The PDK used here is IHP SG13G2 with a modified .lib file: the timing, capacitance and power values were changed, while the .lef, .gds and wire RC files are unchanged. All results below are for the modified .lib, and differ from what the original PDK gives.

### src/rtl/rf_param.sv
// rf_param -- parametrised general register file with flags and bus drive.
//
// Purpose:
//   NREGS registers of WIDTH bits, one write port that can load, increment
//   or decrement in place, two combinational read ports with write bypass,
//   a set/clear-maskable flags register, and a registered bus output that
//   can drive any register or the flags.
//
// Ports:
//   clk            clock, rising edge
//   rst            asynchronous reset, active low
//   we/wop/waddr/wdata   write port (wop: 00 load, 01 inc, 10 dec, 11 load)
//   ra/qa, rb/qb   read ports, zero latency, bypass from the write port
//   fi/fset/fclr/fd/fq   flags load enable, set mask, clear mask, load data, value
//   oe/osel        bus enable and source (osel MSB selects flags)
//   p/pv           registered bus data and valid
//   wrap           one-cycle pulse after an inc/dec that wrapped around
module rf_param #(
    parameter int WIDTH   = 8,
    parameter int NREGS   = 4,
    parameter int AW      = $clog2(NREGS),
    parameter int FW      = 8,
    parameter int ZERO_R0 = 0
) (
    input  logic             clk,
    input  logic             rst,
    input  logic             we,
    input  logic [1:0]       wop,
    input  logic [AW-1:0]    waddr,
    input  logic [WIDTH-1:0] wdata,
    input  logic [AW-1:0]    ra,
    input  logic [AW-1:0]    rb,
    output logic [WIDTH-1:0] qa,
    output logic [WIDTH-1:0] qb,
    input  logic             fi,
    input  logic [FW-1:0]    fset,
    input  logic [FW-1:0]    fclr,
    input  logic [FW-1:0]    fd,
    output logic [FW-1:0]    fq,
    input  logic             oe,
    input  logic [AW:0]      osel,
    output logic [WIDTH-1:0] p,
    output logic             pv,
    output logic             wrap
);

    localparam logic Z0 = (ZERO_R0 != 0);

    logic [WIDTH-1:0] regs [NREGS];
    logic [WIDTH-1:0] cur;
    logic [WIDTH-1:0] res;
    logic             wr_en;
    logic             wrap_nxt;
    logic [WIDTH-1:0] rd_a;
    logic [WIDTH-1:0] rd_b;
    logic [WIDTH-1:0] rd_o;
    logic [WIDTH-1:0] fext;
    logic [WIDTH-1:0] bus_src;
    logic [FW-1:0]    fq_nxt;

    assign cur = regs[waddr];

    // Post-op value of the write port; also what the bypass presents.
    always_comb begin
        res = wdata;
        case (wop)
            2'b01:   res = cur + WIDTH'(1);
            2'b10:   res = cur - WIDTH'(1);
            default: res = wdata;
        endcase
    end

    // With ZERO_R0, r0 is never written, never wraps, never bypasses.
    assign wr_en = we && !(Z0 && (waddr == '0));

    assign wrap_nxt = wr_en && (((wop == 2'b01) && (res == '0)) ||
                                ((wop == 2'b10) && (res == '1)));

    // Stored reads, with r0 forced to zero when it is hardwired.
    assign rd_a = (Z0 && (ra == '0)) ? '0 : regs[ra];
    assign rd_b = (Z0 && (rb == '0)) ? '0 : regs[rb];
    assign rd_o = (Z0 && (osel[AW-1:0] == '0)) ? '0 : regs[osel[AW-1:0]];

    assign qa = (wr_en && (waddr == ra)) ? res : rd_a;
    assign qb = (wr_en && (waddr == rb)) ? res : rd_b;

    generate
        if (FW >= WIDTH) begin : g_ftrunc
            assign fext = fq[WIDTH-1:0];
        end else begin : g_fzext
            assign fext = {{(WIDTH-FW){1'b0}}, fq};
        end
    endgenerate

    // Bus samples the pre-update value; a same-cycle write shows on the next oe.
    assign bus_src = osel[AW] ? fext : rd_o;

    // Clear is applied last so it wins over set.
    assign fq_nxt = ((fi ? fd : fq) | fset) & ~fclr;

    always_ff @(posedge clk or negedge rst) begin
        if (!rst) begin
            for (int i = 0; i < NREGS; i++) begin
                regs[i] <= '0;
            end
            fq   <= '0;
            p    <= '0;
            pv   <= 1'b0;
            wrap <= 1'b0;
        end else begin
            if (wr_en) begin
                regs[waddr] <= res;
            end
            wrap <= wrap_nxt;
            fq   <= fq_nxt;
            p    <= oe ? bus_src : '0;
            pv   <= oe;
        end
    end

endmodule

### config.mk
export PLATFORM = ihp-sg13g2
export DESIGN_NAME = rf_param
export DESIGN_NICKNAME = d
export VERILOG_FILES = /design/src/rtl/rf_param.sv
export SDC_FILE = /design/constraint.sdc
export NUM_CORES = 1
export LEC_CHECK = 0
export CAP_MARGIN = 0
export CORE_ASPECT_RATIO = 1.4
export CORE_UTILIZATION = 60
export DETAILED_ROUTE_END_ITERATION = 8
export DONT_BUFFER_PORTS = 1
export GPL_ROUTABILITY_DRIVEN = 1
export GPL_TIMING_DRIVEN = 0
export HOLD_SLACK_MARGIN = 0.05
export LIB_FILES = /design/modified/sg13g2_stdcell_typ_1p20V_25C.lib
export PLACE_DENSITY = 0.89
export SETUP_SLACK_MARGIN = 0.3
export SYNTH_ARGS = -nofsm -noshare
export SYNTH_HDL_FRONTEND = slang
export SYNTH_SLANG_ARGS = --single-unit
export TNS_END_PERCENT = 30
### constraint.sdc
create_clock -name clk -period 4.6 [get_ports clk]
set_input_delay 0.92 -clock clk [delete_from_list [all_inputs] [get_ports clk]]
set_output_delay 0.92 -clock clk [all_outputs]
set_load 0.02 [all_outputs]
### ihp-sg13g2_excerpts/config.mk
# Excerpt of ihp-sg13g2/config.mk
# The design's config.mk overrides what is set with ?=.
export DONT_USE_CELLS += \
sg13g2_lgcp_1 \
sg13g2_sighold \
sg13g2_slgcp_1 \
sg13g2_dfrbp_2
export MIN_ROUTING_LAYER    ?= Metal2
export MAX_ROUTING_LAYER    ?= Metal5
### ihp-sg13g2_excerpts/tech.lef
# Excerpt of ihp-sg13g2/lef/sg13g2_tech.lef
LAYER Metal2
  TYPE ROUTING ;
  DIRECTION VERTICAL ;
  PITCH 0.48 ;
  WIDTH 0.20 ;
END Metal2
LAYER Metal3
  TYPE ROUTING ;
  DIRECTION HORIZONTAL ;
  PITCH 0.42 ;
  WIDTH 0.20 ;
END Metal3
LAYER Metal4
  TYPE ROUTING ;
  DIRECTION VERTICAL ;
  PITCH 0.48 ;
  WIDTH 0.20 ;
END Metal4
LAYER Metal5
  TYPE ROUTING ;
  DIRECTION HORIZONTAL ;
  PITCH 0.42 ;
  WIDTH 0.20 ;
END Metal5
# Excerpt of ihp-sg13g2/lef/sg13g2_stdcell.lef
SITE CoreSite
  CLASS CORE ;
  SIZE 0.48 BY 3.78 ;
END CoreSite
### ihp-sg13g2_excerpts/setRC.tcl
# Excerpt of ihp-sg13g2/setRC.tcl
# Resistance in kohm and capacitance in pF, per um of wire. Final timing uses extracted values instead.
set_layer_rc -layer Metal2 -resistance 2.53519E-03 -capacitance 1.69121E-04
set_layer_rc -layer Metal3 -resistance 1.54329E-03 -capacitance 1.82832E-04
set_layer_rc -layer Metal4 -resistance 6.31424E-04 -capacitance 1.66454E-04
set_layer_rc -layer Metal5 -resistance 6.84051E-04 -capacitance 8.57431E-05
set_wire_rc -signal -resistance 2.07259E-03 -capacitance 1.73072E-04
set_wire_rc -clock -resistance 2.48603E-03 -capacitance 1.44812E-04
### ihp-sg13g2_excerpts/modified/cells.lib
/* modified .lib: these are not the original PDK's values */
/* Excerpt of the modified library that the flow read. Cells: for some kinds of gate, the type with
   the most instances after synthesis (run 1). Some cells of the worst setup path after layout (run
   1) are included. Delay tables are given for some arcs of that path, cut to the rows and columns
   near its slews and loads. Further tables are examples, with their first few index points only.
   Everything else is left out. */
/* /design/modified/sg13g2_stdcell_typ_1p20V_25C.lib (modified) */
library (sg13g2_stdcell_typ_1p20V_25C) {
  delay_model : table_lookup;
  capacitive_load_unit (1,pf);
  leakage_power_unit : "1pW";
  time_unit : "1ns";
  voltage_unit : "1V";
  nom_voltage : 1.2;
  power_lut_template (POWER_7x7ds1) {
    variable_1 : input_transition_time;
    variable_2 : total_output_net_capacitance;
  }
  lu_table_template (TIMING_DELAY_7x7ds1) {
    variable_1 : input_net_transition;
    variable_2 : total_output_net_capacitance;
  }
  power_lut_template (passive_POWER_7x1ds1) {
    variable_1 : input_transition_time;
  }
  cell (sg13g2_a21oi_1) {
    area : 9.072;
    cell_leakage_power : 80.1339;
    pin (Y) {
      direction : "output";
      function : "!((A1*A2)+B1)";
      timing () {
        related_pin : "A1";
        timing_sense : negative_unate;
        timing_type : combinational;
        cell_rise (TIMING_DELAY_7x7ds1) {
          index_1 ("0.0186, 0.0966, 0.174");
          index_2 ("0.001, 0.0234, 0.039");
          values ( \
            "0.0262697, 0.100074, 0.150492", \
            "0.0406828, 0.118251, 0.168907", \
            "0.0485725, 0.133533, 0.184834" \
          );
        }
      }
    }
    pin (A1) {
      direction : "input";
      capacitance : 0.00232072;
      rise_capacitance : 0.00229916;
      fall_capacitance : 0.00234228;
    }
    pin (A2) {
      direction : "input";
      capacitance : 0.00234811;
      rise_capacitance : 0.00238378;
      fall_capacitance : 0.00231243;
    }
    pin (B1) {
      direction : "input";
      capacitance : 0.00221628;
      rise_capacitance : 0.00227058;
      fall_capacitance : 0.002162;
    }
  }
  cell (sg13g2_and2_1) {
    area : 9.072;
    cell_leakage_power : 112.84;
    pin (X) {
      direction : "output";
      function : "(A*B)";
      timing () {
        related_pin : "A";
        timing_sense : positive_unate;
        timing_type : combinational;
        cell_rise (TIMING_DELAY_7x7ds1) {
          index_1 ("0.0186, 0.0966");
          index_2 ("0.001, 0.0234, 0.039");
          values ( \
            "0.0497231, 0.101311, 0.134089", \
            "0.0738654, 0.126184, 0.158904" \
          );
        }
      }
    }
    pin (A) {
      direction : "input";
      capacitance : 0.00287309;
      rise_capacitance : 0.00287514;
      fall_capacitance : 0.00287104;
    }
    pin (B) {
      direction : "input";
      capacitance : 0.00286582;
      rise_capacitance : 0.00292613;
      fall_capacitance : 0.0028055;
    }
  }
  cell (sg13g2_buf_1) {
    area : 7.2576;
    cell_leakage_power : 69.4997;
    pin (X) {
      direction : "output";
      function : "A";
      timing () {
        related_pin : "A";
        timing_sense : positive_unate;
        timing_type : combinational;
        cell_rise (TIMING_DELAY_7x7ds1) {
          index_1 ("0.0186, 0.0966");
          index_2 ("0.039, 0.0648, 0.108");
          values ( \
            "0.128702, 0.186963, 0.284285", \
            "0.156229, 0.214399, 0.311869" \
          );
        }
        cell_fall (TIMING_DELAY_7x7ds1) {
          index_1 ("0.0186, 0.0966");
          index_2 ("0.0234, 0.039");
          values ( \
            "0.0873917, 0.115647", \
            "0.11513, 0.143439" \
          );
        }
      }
      internal_power () {
        related_pin : "A";
        rise_power (POWER_7x7ds1) {
          index_1 ("0.0186, 0.0966, 0.174");
          index_2 ("0.001, 0.0234");
          values ( \
            "0.00411438, 0.00440958", \
            "0.003919, 0.00416096", \
            "0.00394635, 0.00412385" \
          );
        }
      }
    }
    pin (A) {
      direction : "input";
      capacitance : 0.00205968;
      rise_capacitance : 0.00208638;
      fall_capacitance : 0.00203299;
    }
  }
  cell (sg13g2_buf_4) {
    area : 14.5152;
    pin (X) {
      direction : "output";
      function : "A";
      timing () {
        related_pin : "A";
        timing_sense : positive_unate;
        timing_type : combinational;
        cell_fall (TIMING_DELAY_7x7ds1) {
          index_1 ("0.0186, 0.0966, 0.174");
          index_2 ("0.001, 0.0936");
          values ( \
            "0.0505801, 0.102583", \
            "0.0808745, 0.133695", \
            "0.100865, 0.155375" \
          );
        }
      }
    }
    pin (A) {
      direction : "input";
      capacitance : 0.00336896;
      rise_capacitance : 0.00351187;
      fall_capacitance : 0.00322605;
    }
  }
  cell (sg13g2_dfrbpq_1) {
    area : 48.9888;
    cell_leakage_power : 290.994;
    pin (Q) {
      direction : "output";
      function : "IQ";
      timing () {
        related_pin : "CLK";
        timing_sense : non_unate;
        timing_type : rising_edge;
        cell_rise (TIMING_DELAY_7x7ds1) {
          index_1 ("0.0186, 0.0966, 0.174");
          index_2 ("0.001, 0.0234");
          values ( \
            "0.0937872, 0.132934", \
            "0.11633, 0.155821", \
            "0.131731, 0.17115" \
          );
        }
      }
    }
    pin (CLK) {
      direction : "input";
      capacitance : 0.00204956;
      rise_capacitance : 0.00219732;
      fall_capacitance : 0.00187718;
      internal_power () {
        rise_power (passive_POWER_7x1ds1) {
          index_1 ("0.0186, 0.0966");
          values ( \
            "0.0128143, 0.0123662" \
          );
        }
      }
    }
    pin (D) {
      direction : "input";
      capacitance : 0.00105052;
      rise_capacitance : 0.00104305;
      fall_capacitance : 0.00105799;
    }
    pin (RESET_B) {
      direction : "input";
      capacitance : 0.00376413;
      rise_capacitance : 0.00377148;
      fall_capacitance : 0.003758;
    }
    ff (IQ,IQN) {
      clear : "RESET_B'";
      clocked_on : "CLK";
      next_state : "D";
    }
  }
  cell (sg13g2_inv_1) {
    area : 5.4432;
    cell_leakage_power : 43.4722;
    pin (Y) {
      direction : "output";
      function : "!(A)";
      timing () {
        related_pin : "A";
        timing_sense : negative_unate;
        timing_type : combinational;
        cell_rise (TIMING_DELAY_7x7ds1) {
          index_1 ("0.0186, 0.0966");
          index_2 ("0.001, 0.0234, 0.039");
          values ( \
            "0.0176856, 0.0730113, 0.110198", \
            "0.0342567, 0.109546, 0.148214" \
          );
        }
      }
    }
    pin (A) {
      direction : "input";
      capacitance : 0.00215059;
      rise_capacitance : 0.0021894;
      fall_capacitance : 0.00211178;
    }
  }
  cell (sg13g2_mux2_1) {
    area : 18.144;
    cell_leakage_power : 182.291;
    pin (X) {
      direction : "output";
      function : "(!S*A0)+(S*A1)";
      internal_power () {
        related_pin : "S";
        rise_power (POWER_7x7ds1) {
          index_1 ("0.0186, 0.0966, 0.174");
          index_2 ("0.001, 0.0234, 0.039");
          values ( \
            "0.00798756, 0.00832249, 0.00834669", \
            "0.00790718, 0.00822512, 0.00827651", \
            "0.00787972, 0.00813536, 0.00818957" \
          );
        }
      }
    }
    pin (A0) {
      direction : "input";
      capacitance : 0.00269713;
      rise_capacitance : 0.00273832;
      fall_capacitance : 0.00265594;
    }
    pin (A1) {
      direction : "input";
      capacitance : 0.00279807;
      rise_capacitance : 0.00283909;
      fall_capacitance : 0.00275705;
    }
    pin (S) {
      direction : "input";
      capacitance : 0.0048988;
      rise_capacitance : 0.00494369;
      fall_capacitance : 0.00485391;
    }
  }
  cell (sg13g2_mux2_2) {
    area : 19.9584;
    pin (X) {
      direction : "output";
      function : "(!S*A0)+(S*A1)";
      timing () {
        related_pin : "A0";
        timing_sense : positive_unate;
        timing_type : combinational;
        cell_rise (TIMING_DELAY_7x7ds1) {
          index_1 ("0.3294, 0.6408");
          index_2 ("0.001, 0.0468");
          values ( \
            "0.159891, 0.2285", \
            "0.20578, 0.280657" \
          );
        }
      }
    }
    pin (A0) {
      direction : "input";
      capacitance : 0.00268892;
      rise_capacitance : 0.0027272;
      fall_capacitance : 0.00265062;
    }
    pin (A1) {
      direction : "input";
      capacitance : 0.00278901;
      rise_capacitance : 0.00282743;
      fall_capacitance : 0.00275059;
    }
    pin (S) {
      direction : "input";
      capacitance : 0.00489091;
      rise_capacitance : 0.00493594;
      fall_capacitance : 0.00484588;
    }
  }
  cell (sg13g2_nand2b_1) {
    area : 9.072;
    cell_leakage_power : 51.4472;
    pin (Y) {
      direction : "output";
      function : "!(!A_N*B)";
      timing () {
        related_pin : "A_N";
        timing_sense : positive_unate;
        timing_type : combinational;
        cell_rise (TIMING_DELAY_7x7ds1) {
          index_1 ("0.0186, 0.0966, 0.174");
          index_2 ("0.001, 0.0234, 0.039");
          values ( \
            "0.030733, 0.0693622, 0.0950396", \
            "0.0504102, 0.0893762, 0.115164", \
            "0.0628202, 0.102143, 0.12789" \
          );
        }
      }
    }
    pin (A_N) {
      direction : "input";
      capacitance : 0.00181617;
      rise_capacitance : 0.0018404;
      fall_capacitance : 0.00179193;
    }
    pin (B) {
      direction : "input";
      capacitance : 0.00245055;
      rise_capacitance : 0.00254641;
      fall_capacitance : 0.0023547;
    }
  }
  cell (sg13g2_nor2_1) {
    area : 7.2576;
    cell_leakage_power : 47.2664;
    pin (Y) {
      direction : "output";
      function : "!(A+B)";
    }
    pin (A) {
      direction : "input";
      capacitance : 0.00291905;
      rise_capacitance : 0.00289169;
      fall_capacitance : 0.00294641;
    }
    pin (B) {
      direction : "input";
      capacitance : 0.0028023;
      rise_capacitance : 0.00287306;
      fall_capacitance : 0.00273153;
    }
  }
  cell (sg13g2_nor3_1) {
    area : 9.072;
    pin (Y) {
      direction : "output";
      function : "!(A+B+C)";
      timing () {
        related_pin : "C";
        timing_sense : negative_unate;
        timing_type : combinational;
        cell_fall (TIMING_DELAY_7x7ds1) {
          index_1 ("0.0966, 0.174, 0.3294");
          index_2 ("0.001, 0.0234");
          values ( \
            "0.0493203, 0.124221", \
            "0.0622027, 0.159938", \
            "0.0782062, 0.213096" \
          );
        }
      }
    }
    pin (A) {
      direction : "input";
      capacitance : 0.00289054;
      rise_capacitance : 0.00285132;
      fall_capacitance : 0.00292975;
    }
    pin (B) {
      direction : "input";
      capacitance : 0.00290137;
      rise_capacitance : 0.00289214;
      fall_capacitance : 0.0029106;
    }
    pin (C) {
      direction : "input";
      capacitance : 0.00278281;
      rise_capacitance : 0.00285713;
      fall_capacitance : 0.00270849;
    }
  }
  cell (sg13g2_nor4_1) {
    area : 10.8864;
    pin (Y) {
      direction : "output";
      function : "!(A+B+C+D)";
      timing () {
        related_pin : "D";
        timing_sense : negative_unate;
        timing_type : combinational;
        cell_rise (TIMING_DELAY_7x7ds1) {
          index_1 ("0.0186, 0.0966");
          index_2 ("0.001, 0.0234");
          values ( \
            "0.0741337, 0.354311", \
            "0.09957, 0.380806" \
          );
        }
      }
    }
    pin (A) {
      direction : "input";
      capacitance : 0.00286728;
      rise_capacitance : 0.0028343;
      fall_capacitance : 0.00290025;
    }
    pin (B) {
      direction : "input";
      capacitance : 0.00288288;
      rise_capacitance : 0.00287412;
      fall_capacitance : 0.00289164;
    }
    pin (C) {
      direction : "input";
      capacitance : 0.00285344;
      rise_capacitance : 0.00286672;
      fall_capacitance : 0.00284014;
    }
    pin (D) {
      direction : "input";
      capacitance : 0.00271929;
      rise_capacitance : 0.00280748;
      fall_capacitance : 0.0026311;
    }
  }
  cell (sg13g2_nor4_2) {
    area : 21.7728;
    pin (Y) {
      direction : "output";
      function : "!(A+B+C+D)";
      timing () {
        related_pin : "A";
        timing_sense : negative_unate;
        timing_type : combinational;
        cell_rise (TIMING_DELAY_7x7ds1) {
          index_1 ("0.0186, 0.0966, 0.174");
          index_2 ("0.001, 0.0468");
          values ( \
            "0.115652, 0.401559", \
            "0.142126, 0.428605", \
            "0.159447, 0.44892" \
          );
        }
      }
    }
    pin (A) {
      direction : "input";
      capacitance : 0.00552852;
      rise_capacitance : 0.00546466;
      fall_capacitance : 0.00559238;
    }
    pin (B) {
      direction : "input";
      capacitance : 0.00548847;
      rise_capacitance : 0.00547182;
      fall_capacitance : 0.00550512;
    }
    pin (C) {
      direction : "input";
      capacitance : 0.00544518;
      rise_capacitance : 0.00547214;
      fall_capacitance : 0.00541821;
    }
    pin (D) {
      direction : "input";
      capacitance : 0.00531261;
      rise_capacitance : 0.00548993;
      fall_capacitance : 0.00513529;
    }
  }
  cell (sg13g2_o21ai_1) {
    area : 9.072;
    cell_leakage_power : 107.644;
    pin (Y) {
      direction : "output";
      function : "!((A1+A2)*B1)";
      timing () {
        related_pin : "A1";
        timing_sense : negative_unate;
        timing_type : combinational;
        cell_rise (TIMING_DELAY_7x7ds1) {
          index_1 ("0.0186, 0.0966, 0.174");
          index_2 ("0.001, 0.0234, 0.039");
          values ( \
            "0.0701836, 0.234808, 0.347533", \
            "0.100116, 0.268834, 0.381856", \
            "0.119578, 0.297953, 0.411389" \
          );
        }
      }
    }
    pin (A1) {
      direction : "input";
      capacitance : 0.00313554;
      rise_capacitance : 0.00322169;
      fall_capacitance : 0.0030494;
    }
    pin (A2) {
      direction : "input";
      capacitance : 0.00310676;
      rise_capacitance : 0.00328061;
      fall_capacitance : 0.0029329;
    }
    pin (B1) {
      direction : "input";
      capacitance : 0.00298496;
      rise_capacitance : 0.00306865;
      fall_capacitance : 0.00290127;
    }
  }
  cell (sg13g2_or2_1) {
    area : 9.072;
    cell_leakage_power : 44.809;
    pin (X) {
      direction : "output";
      function : "(A+B)";
      timing () {
        related_pin : "A";
        timing_sense : positive_unate;
        timing_type : combinational;
        cell_rise (TIMING_DELAY_7x7ds1) {
          index_1 ("0.0186, 0.0966");
          index_2 ("0.001, 0.0234");
          values ( \
            "0.045657, 0.0990962", \
            "0.0757596, 0.129623" \
          );
        }
      }
    }
    pin (A) {
      direction : "input";
      capacitance : 0.00271563;
      rise_capacitance : 0.00270523;
      fall_capacitance : 0.00272601;
    }
    pin (B) {
      direction : "input";
      capacitance : 0.00252683;
      rise_capacitance : 0.00258386;
      fall_capacitance : 0.0024698;
    }
  }
  cell (sg13g2_xnor2_1) {
    area : 14.5152;
    cell_leakage_power : 128.546;
    pin (Y) {
      direction : "output";
      function : "!(A^B)";
      timing () {
        related_pin : "A";
        timing_sense : non_unate;
        timing_type : combinational;
        cell_rise (TIMING_DELAY_7x7ds1) {
          index_1 ("0.0186, 0.0966");
          index_2 ("0.001, 0.0234");
          values ( \
            "0.0446048, 0.15286", \
            "0.067189, 0.179238" \
          );
        }
      }
    }
    pin (A) {
      direction : "input";
      capacitance : 0.00494718;
      rise_capacitance : 0.00497638;
      fall_capacitance : 0.00491797;
    }
    pin (B) {
      direction : "input";
      capacitance : 0.00447771;
      rise_capacitance : 0.00449646;
      fall_capacitance : 0.00445897;
    }
  }
}
# results with the modified .lib
## Use of the excerpt's cells after synthesis (run 1)

Cells by type:

| cell type | number | area of all instances (µm²) |
|---|---|---|
| mux2_1 | 53 | 961.6 |
| dfrbpq_1 | 50 | 2449.4 |
| buf_1 | 21 | 152.4 |
| o21ai_1 | 13 | 117.9 |
| inv_1 | 13 | 70.8 |
| a21oi_1 | 11 | 99.8 |
| nand2b_1 | 10 | 90.7 |
| and2_1 | 9 | 81.6 |
| xnor2_1 | 8 | 116.1 |
| nor2_1 | 6 | 43.5 |
| mux2_2 | 5 | 99.8 |
| nor3_1 | 5 | 45.4 |
| buf_4 | 4 | 58.1 |
| or2_1 | 3 | 27.2 |
| nor4_2 | 2 | 43.5 |
| nor4_1 | 2 | 21.8 |
| other types (16) | 73 | 1765.3 |
| total | 288 | 6245.0 |

## Cell delays on the worst setup path of the routed design (run 1)

Loads are pin plus wire capacitance. Wire resistance can move a delay away from a plain table lookup.

| launch | value |
|---|---|
| kind | input port to output port |
| input arrival | 0.9200 ns |

Arc by arc:

| cell type | arc | transitions | wire delay to the input (ns) | slew at the input (ns) | fanout | load (pF) | arc delay (ns) | output arrival (ns) |
|---|---|---|---|---|---|---|---|---|
| buf_16 | A->X | rise->rise | 0.0001 | 0.0002 | 4 | 0.0525 | 0.0459 | 0.9661 |
| buf_16 | A->X | rise->rise | 0.0017 | 0.0206 | 3 | 0.0175 | 0.0488 | 1.0165 |
| buf_1 | A->X | rise->rise | 0.0001 | 0.0149 | 8 | 0.0646 | 0.1846 | 1.2012 |
| mux4_1 | S0->X | rise->fall | 0.0010 | 0.2161 | 1 | 0.0084 | 0.2428 | 1.4451 |
| buf_4 | A->X | fall->fall | 0.0001 | 0.0455 | 3 | 0.0171 | 0.0701 | 1.5152 |
| buf_1 | A->X | fall->fall | 0.0002 | 0.0228 | 8 | 0.0360 | 0.1114 | 1.6268 |
| nor4_1 | D->Y | fall->rise | 0.0003 | 0.0946 | 1 | 0.0041 | 0.1384 | 1.7655 |
| nor3_1 | C->Y | rise->fall | 0.0000 | 0.1442 | 1 | 0.0062 | 0.0777 | 1.8432 |
| nor4_2 | A->Y | fall->rise | 0.0000 | 0.0568 | 7 | 0.0377 | 0.3573 | 2.2005 |
| mux2_2 | A0->X | rise->rise | 0.0011 | 0.3765 | 1 | 0.0258 | 0.2041 | 2.4057 |

| end of the path | value |
|---|---|
| arrival | 2.4062 ns |
| data required time | 3.6800 ns |
| slack | 1.2738 ns |

# results with the modified .lib
==> flow_summary.toml, run 1 <==
[global_routing]
grt_pass1_wl_um = 18400
antenna_found_initial = 0
gr-total-overflow = 0
grt_pass1_vias = 2410
grt_usage_pct = 8.91
grt_max_degree = 51

[finish]
drive_gt1_share_pct = 9.58
layout.nets = 357
antennaDiodeCount = 0
final_cell_mix = "mux2_1, dfrbpq_1, mux4_1, buf_1, inv_1"
syn_to_final_growth_pct = 3.78
layout_commonest_cell = "mux2_1"
fillers = 467

[cts]
cts_setup_buffers = 0
clk_path_buf_depth = 2
ctsHoldBuffers = 0
clock-sinks = 50
clkLatencyLatePin_ns = 0.18
ctsResizeCount = 0
cts_tree = "done"
cts.htree.levels = 3
root_buffer = "buf_4"
cts.clk_slew.worst_paths_ns = 0.03
numCtsBuffers = 9

[min_path]
whs_path_depth = 1
holdPathEnd = "regs[24]"
hp-class = "flop to flop"
min_from = "regs[24]"

[sta]
min_period_over_period_pct = 72.3
finalSetupTns_ns = 0
drv_fanout = 0
hold_ws_ns = 0.233
layout_min_cycle_time_ns = 3.33
slew_headroom_pct = 85.0
worstMarginPinSlew_ns = 0.377
finalMaxSlewViolations = 0
hold_viol = 0
rsz0062_at_grt = "no"
skew_ns = 0.0115
setup_viol = 0
setup_ws_ns = 1.27
fmax_ghz = 0.301

[status]
status = "finished clean"

[placement]
numPortBuffers = 0
gp_congestion = 0.492
dp_slack_ns = 1.29
dp_hpwl_um = 9060

[synth]
ys_seq_area_share_pct = 39.2
yosysUniqueCellTypes = 32
synth_fp_nets = 336
synthFlopType = "dfrbpq_1"
post_synth.cell_area_avg_um2 = 21.7
ys_ff_latch = 50
syn_area_um2 = 6250
synthCells = 288
ys_warn_count = 1

[routing]
post_drt_wl_per_cell_um = 38.7
wl_metal4_um = 499
metal2_length_um = 6570
dr.pass1.iters = 4
totalWireLength_um = 12100
drtIter0Drc = 203
ant_nets = 0
drc_errors = 0
via_count = 2348
avgViaCountPerCell = 7.50
metal3RoutedLength_um = 5050

[setup_path]
cp.arrival_ns = 2.41
r2r-start = "regs[20]"
end_kind = "output port"
worstSetupPathType = "input port to output port"
crit_path_start = "waddr[0]"
required_ns = 3.68
reg2reg_to = "wrap"
r2r_cells = 8
reg2reg_slack_ns = 3.22
startpoint_type = "input port"
worst-path-max-fanout = 8

[floorplanning]
ios = 82
core-area_um2 = 10100
dieArea_um2 = 18900
well_tap_count = 0
placementRows = 31
die_h_um = 156
start_util_pct = 62.0
die_w_um = 121

[power_and_ir_drop]
p_per_area_nw_per_um2 = 243
p_leak_uw = 0.135
peakVddDrop_mv = 1.95

[flow_run]
drv_cap = 0
cells in the mapped netlist, drive strengths merged, types with 5 or more instances:
master	number	area, um^2
nand2	5	36.3
inv	13	70.8
nand2b	10	90.7
mux2	58	1060
mux4	32	1220
nor2	6	43.5
o21ai	13	118
dfrbpq	50	2450
xnor2	8	116
buf	34	394
a21oi	11	99.8
and2	9	81.6
nor3	5	45.4
final cells by class:
class | count | area [um^2] | share of cell area [%]
plain buffers | 34 | 394 | 6.08
multi-input cells | 191 | 3330 | 51.4
clock inverters | 6 | 32.7 | 0.504
clock buffers | 9 | 131 | 2.02
inverters | 13 | 70.8 | 1.09
flip-flops and latches | 50 | 2450 | 37.8
repair buffers | 10 | 72.6 | 1.12
registers in the layout, summed over array words and instances (netlist names):
name,cells
regs,32
fq,8
wrap,1
pv,1
p,8
report_power, final:
group / internal, uW / total (uW) / switching (uW)
sequential: 876 / 980 / 104
clock: 54.7 / 140 / 85.3
combinational: 243 / 456 / 213
critical path, cell delays in order:
cell and delay [ns]:
buf_16 0.05, buf_16 0.05, buf_1 0.18, mux4_1 0.24, buf_4 0.07, buf_1 0.11, nor4_1 0.14, nor3_1 0.08
nor4_2 0.36, mux2_2 0.20
metrics by stage:
step	instance area [um^2]	total power, uW	cells	utilization (%)
final	6480	1580	313	64.4
after global placement	6250	1410	288	62.0
after CTS	6480	1580	313	64.4
after global routing	6480	1650	313	64.4
after floorplan	6250	1330	288	-
after detailed placement	6320	1440	298	62.7
logic make-up after synthesis:
family | synth area share (%)
compound gates | 4.85
xor+xnor | 2.79
buf+inv | 7.44
flops | 39.2
mux | 36.5
simple gates | 9.18
how the worst max path moves through the flow:
stage,to,slack (ns)
2_1_floorplan,qa[7],1.79
3_3_place_gp,qb[5],1.65
3_5_place_dp,qb[5],1.29
4_1_cts,qb[5],1.27
5_1_grt,qa[5],1.14
6_report,qa[5],1.27
metal layers:
metal | share of wire, % | GRT usage [%]
Metal2 | 54 | 24.4
Metal4 | 4.1 | 0
Metal3 | 42 | 12.5
Metal5 | 0 | 0
(Power assumes the default switching activity.)
==> inputs of run 2 (changes only) <==
--- a/config.mk
+++ b/config.mk
@@ -7,7 +7,7 @@
 export LEC_CHECK = 0
 export CAP_MARGIN = 0
 export CORE_ASPECT_RATIO = 1.4
-export CORE_UTILIZATION = 60
+export CORE_UTILIZATION = 57
 export DETAILED_ROUTE_END_ITERATION = 8
 export DONT_BUFFER_PORTS = 1
 export GPL_ROUTABILITY_DRIVEN = 1
==> constraint.sdc (replaced) <==
create_clock -name clk -period 2.9 [get_ports clk]
set_input_delay 0.58 -clock clk [delete_from_list [all_inputs] [get_ports clk]]
set_output_delay 0.58 -clock clk [all_outputs]
set_load 0.02 [all_outputs]
# results with the modified .lib
==> run 2 against run 1 <==
Net effect: sequential share of layout area is 0.095 points lower; first-iteration DRC count is 25% higher; global-route usage hardly changed; final cell count is 0.64% higher; worst setup slack worse by 0.84 ns; critical path type unchanged; critical endpoint is now qb[6]; largest power group unchanged; highest routed layer unchanged.
==> flow_summary.toml, run 2 (synthesis gave the netlist of run 1 again) <==
[global_routing]
grt_max_degree = 51
gr-total-overflow = 0
grt_pass1_vias = 2429
grt_usage_pct = 8.94
antenna_found_initial = 0
grt_pass1_wl_um = 19200

[routing]
drc_errors = 0
via_count = 2429
dr.pass1.iters = 4
ant_nets = 0
totalWireLength_um = 12600
avgViaCountPerCell = 7.71
post_drt_wl_per_cell_um = 40.2
drtIter0Drc = 253

[sta]
rsz0062_at_grt = "no"
finalMaxSlewViolations = 0
drv_fanout = 0
skew_ns = 0.00651
fmax_ghz = 0.406
layout_min_cycle_time_ns = 2.46
finalSetupTns_ns = 0
min_period_over_period_pct = 84.9
slew_headroom_pct = 87.4
setup_viol = 0
hold_viol = 0
worstMarginPinSlew_ns = 0.317

[floorplanning]
ios = 82
placementRows = 32
dieArea_um2 = 19600
core-area_um2 = 10600
well_tap_count = 0
die_h_um = 159
start_util_pct = 58.8
die_w_um = 123

[min_path]
whs_path_depth = 1
min_from = "regs[22]"
hp-class = "flop to flop"
holdPathEnd = "regs[22]"

[finish]
fillers = 519
drive_gt1_share_pct = 9.84
regMostFlops = "regs"
final_cells = 315
antennaDiodeCount = 0
largestRegisters = "regs: 32 flops, fq: 8 flops, p: 8 flops"
layout_commonest_cell = "mux2_1"
final_cell_mix = "mux2_1, dfrbpq_1, buf_1, mux4_1, inv_1"
syn_to_final_growth_pct = 4.04
layout.nets = 359
largest_reg_flops = 32

[cts]
clkLatencyLatePin_ns = 0.18
numCtsBuffers = 9
cts_tree = "done"
cts.clk_slew.worst_paths_ns = 0.03
ctsHoldBuffers = 0
clock-sinks = 50
cts.htree.levels = 3
root_buffer = "buf_4"
clk_path_buf_depth = 2

[setup_path]
worst-path-max-fanout = 8
reg2reg_slack_ns = 1.49
r2r-start = "regs[0]"
cpPeakStageDelay_ns = 0.23
path_cells = "buf_8 > buf_4 > buf_1 > mux4_1 > buf_2 > buf_1 > nor3_1 > a22oi_1 > xor2_1 > o21ai_1 > buf_2 > mux2_1"
worstSetupPathType = "input port to output port"
r2r_cells = 9
startpoint_type = "input port"
required_ns = 2.32
cp.arrival_ns = 1.88
end_kind = "output port"
reg2reg_to = "wrap"
crit_slowest_cell = "mux4_1"

[power_and_ir_drop]
p_per_area_nw_per_um2 = 387
peakVddDrop_mv = 2.08
p_total_uw = 2510
p_leak_uw = 0.150

[placement]
numPortBuffers = 0
dp_hpwl_um = 9570
placedCellCount = 298
gp_congestion = 0.567

[flow_run]
drv_cap = 0

[status]
status = "finished clean"
run 2: area by class of cell:
| class | count | area [um^2] | share of cell area, % |
|---|---|---|---|
| multi-input cells | 191 | 3330 | 51.3 |
| plain buffers | 34 | 394 | 6.06 |
| inverters | 13 | 70.8 | 1.09 |
| clock buffers | 9 | 131 | 2.01 |
| clock inverters | 6 | 32.7 | 0.503 |
| repair buffers | 12 | 88.9 | 1.37 |
| flip-flops and latches | 50 | 2450 | 37.7 |
run 2: worst max path at each step:
stage,slack [ns],endpoint,startpoint
after floorplan,0.77,qa[7],waddr[1]
after global placement,0.63,qb[5],waddr[0]
after detailed placement,0.31,qb[5],waddr[0]
after CTS,0.43,qb[6],waddr[1]
after global routing,0.32,qb[6],waddr[1]
final,0.44,qb[6],waddr[1]
run 2: layer usage:
metal   vias up  GRT usage, %  routed length, um  share of wire (%)
Metal5        -             0                  0                  0
Metal4        0        0.0471                489                3.9
Metal3       84          11.9               5110                 40
Metal2     1156          25.5               7050                 56
Metal1     1189             -                  -                  -
run 2: per-stage QoR:
step / util, % / cell area (um^2) / worst slack, ns / hold slack, ns
floorplan: - / 6250 / 0.768 / 0.212
global placement: 58.8 / 6250 / 0.634 / 0.219
detailed placement: 59.5 / 6320 / 0.312 / 0.227
CTS: 61.2 / 6500 / 0.434 / 0.230
global route: 61.2 / 6500 / 0.317 / 0.243
finish: 61.2 / 6500 / 0.437 / 0.229
run 2: report_power, final:
part | internal, uW | switching, uW | total, uW
registers | 1390 | 170 | 1560
clock network | 86.7 | 134 | 221
logic | 388 | 344 | 731
run 2: critical path: cells and delay by family:
kind | cells | cell delay [ns]
XOR/XNOR | 1 | 0.09
AO/OA/AOI/OAI | 2 | 0.15
buffers and inverters | 6 | 0.58
multiplexers | 2 | 0.37
AND/OR/NAND/NOR | 1 | 0.12
run 2: timing repair:
action,in CTS,in global routing
setup buffers,2,0
gates resized for setup,0,0
setup endpoints to repair,2,0
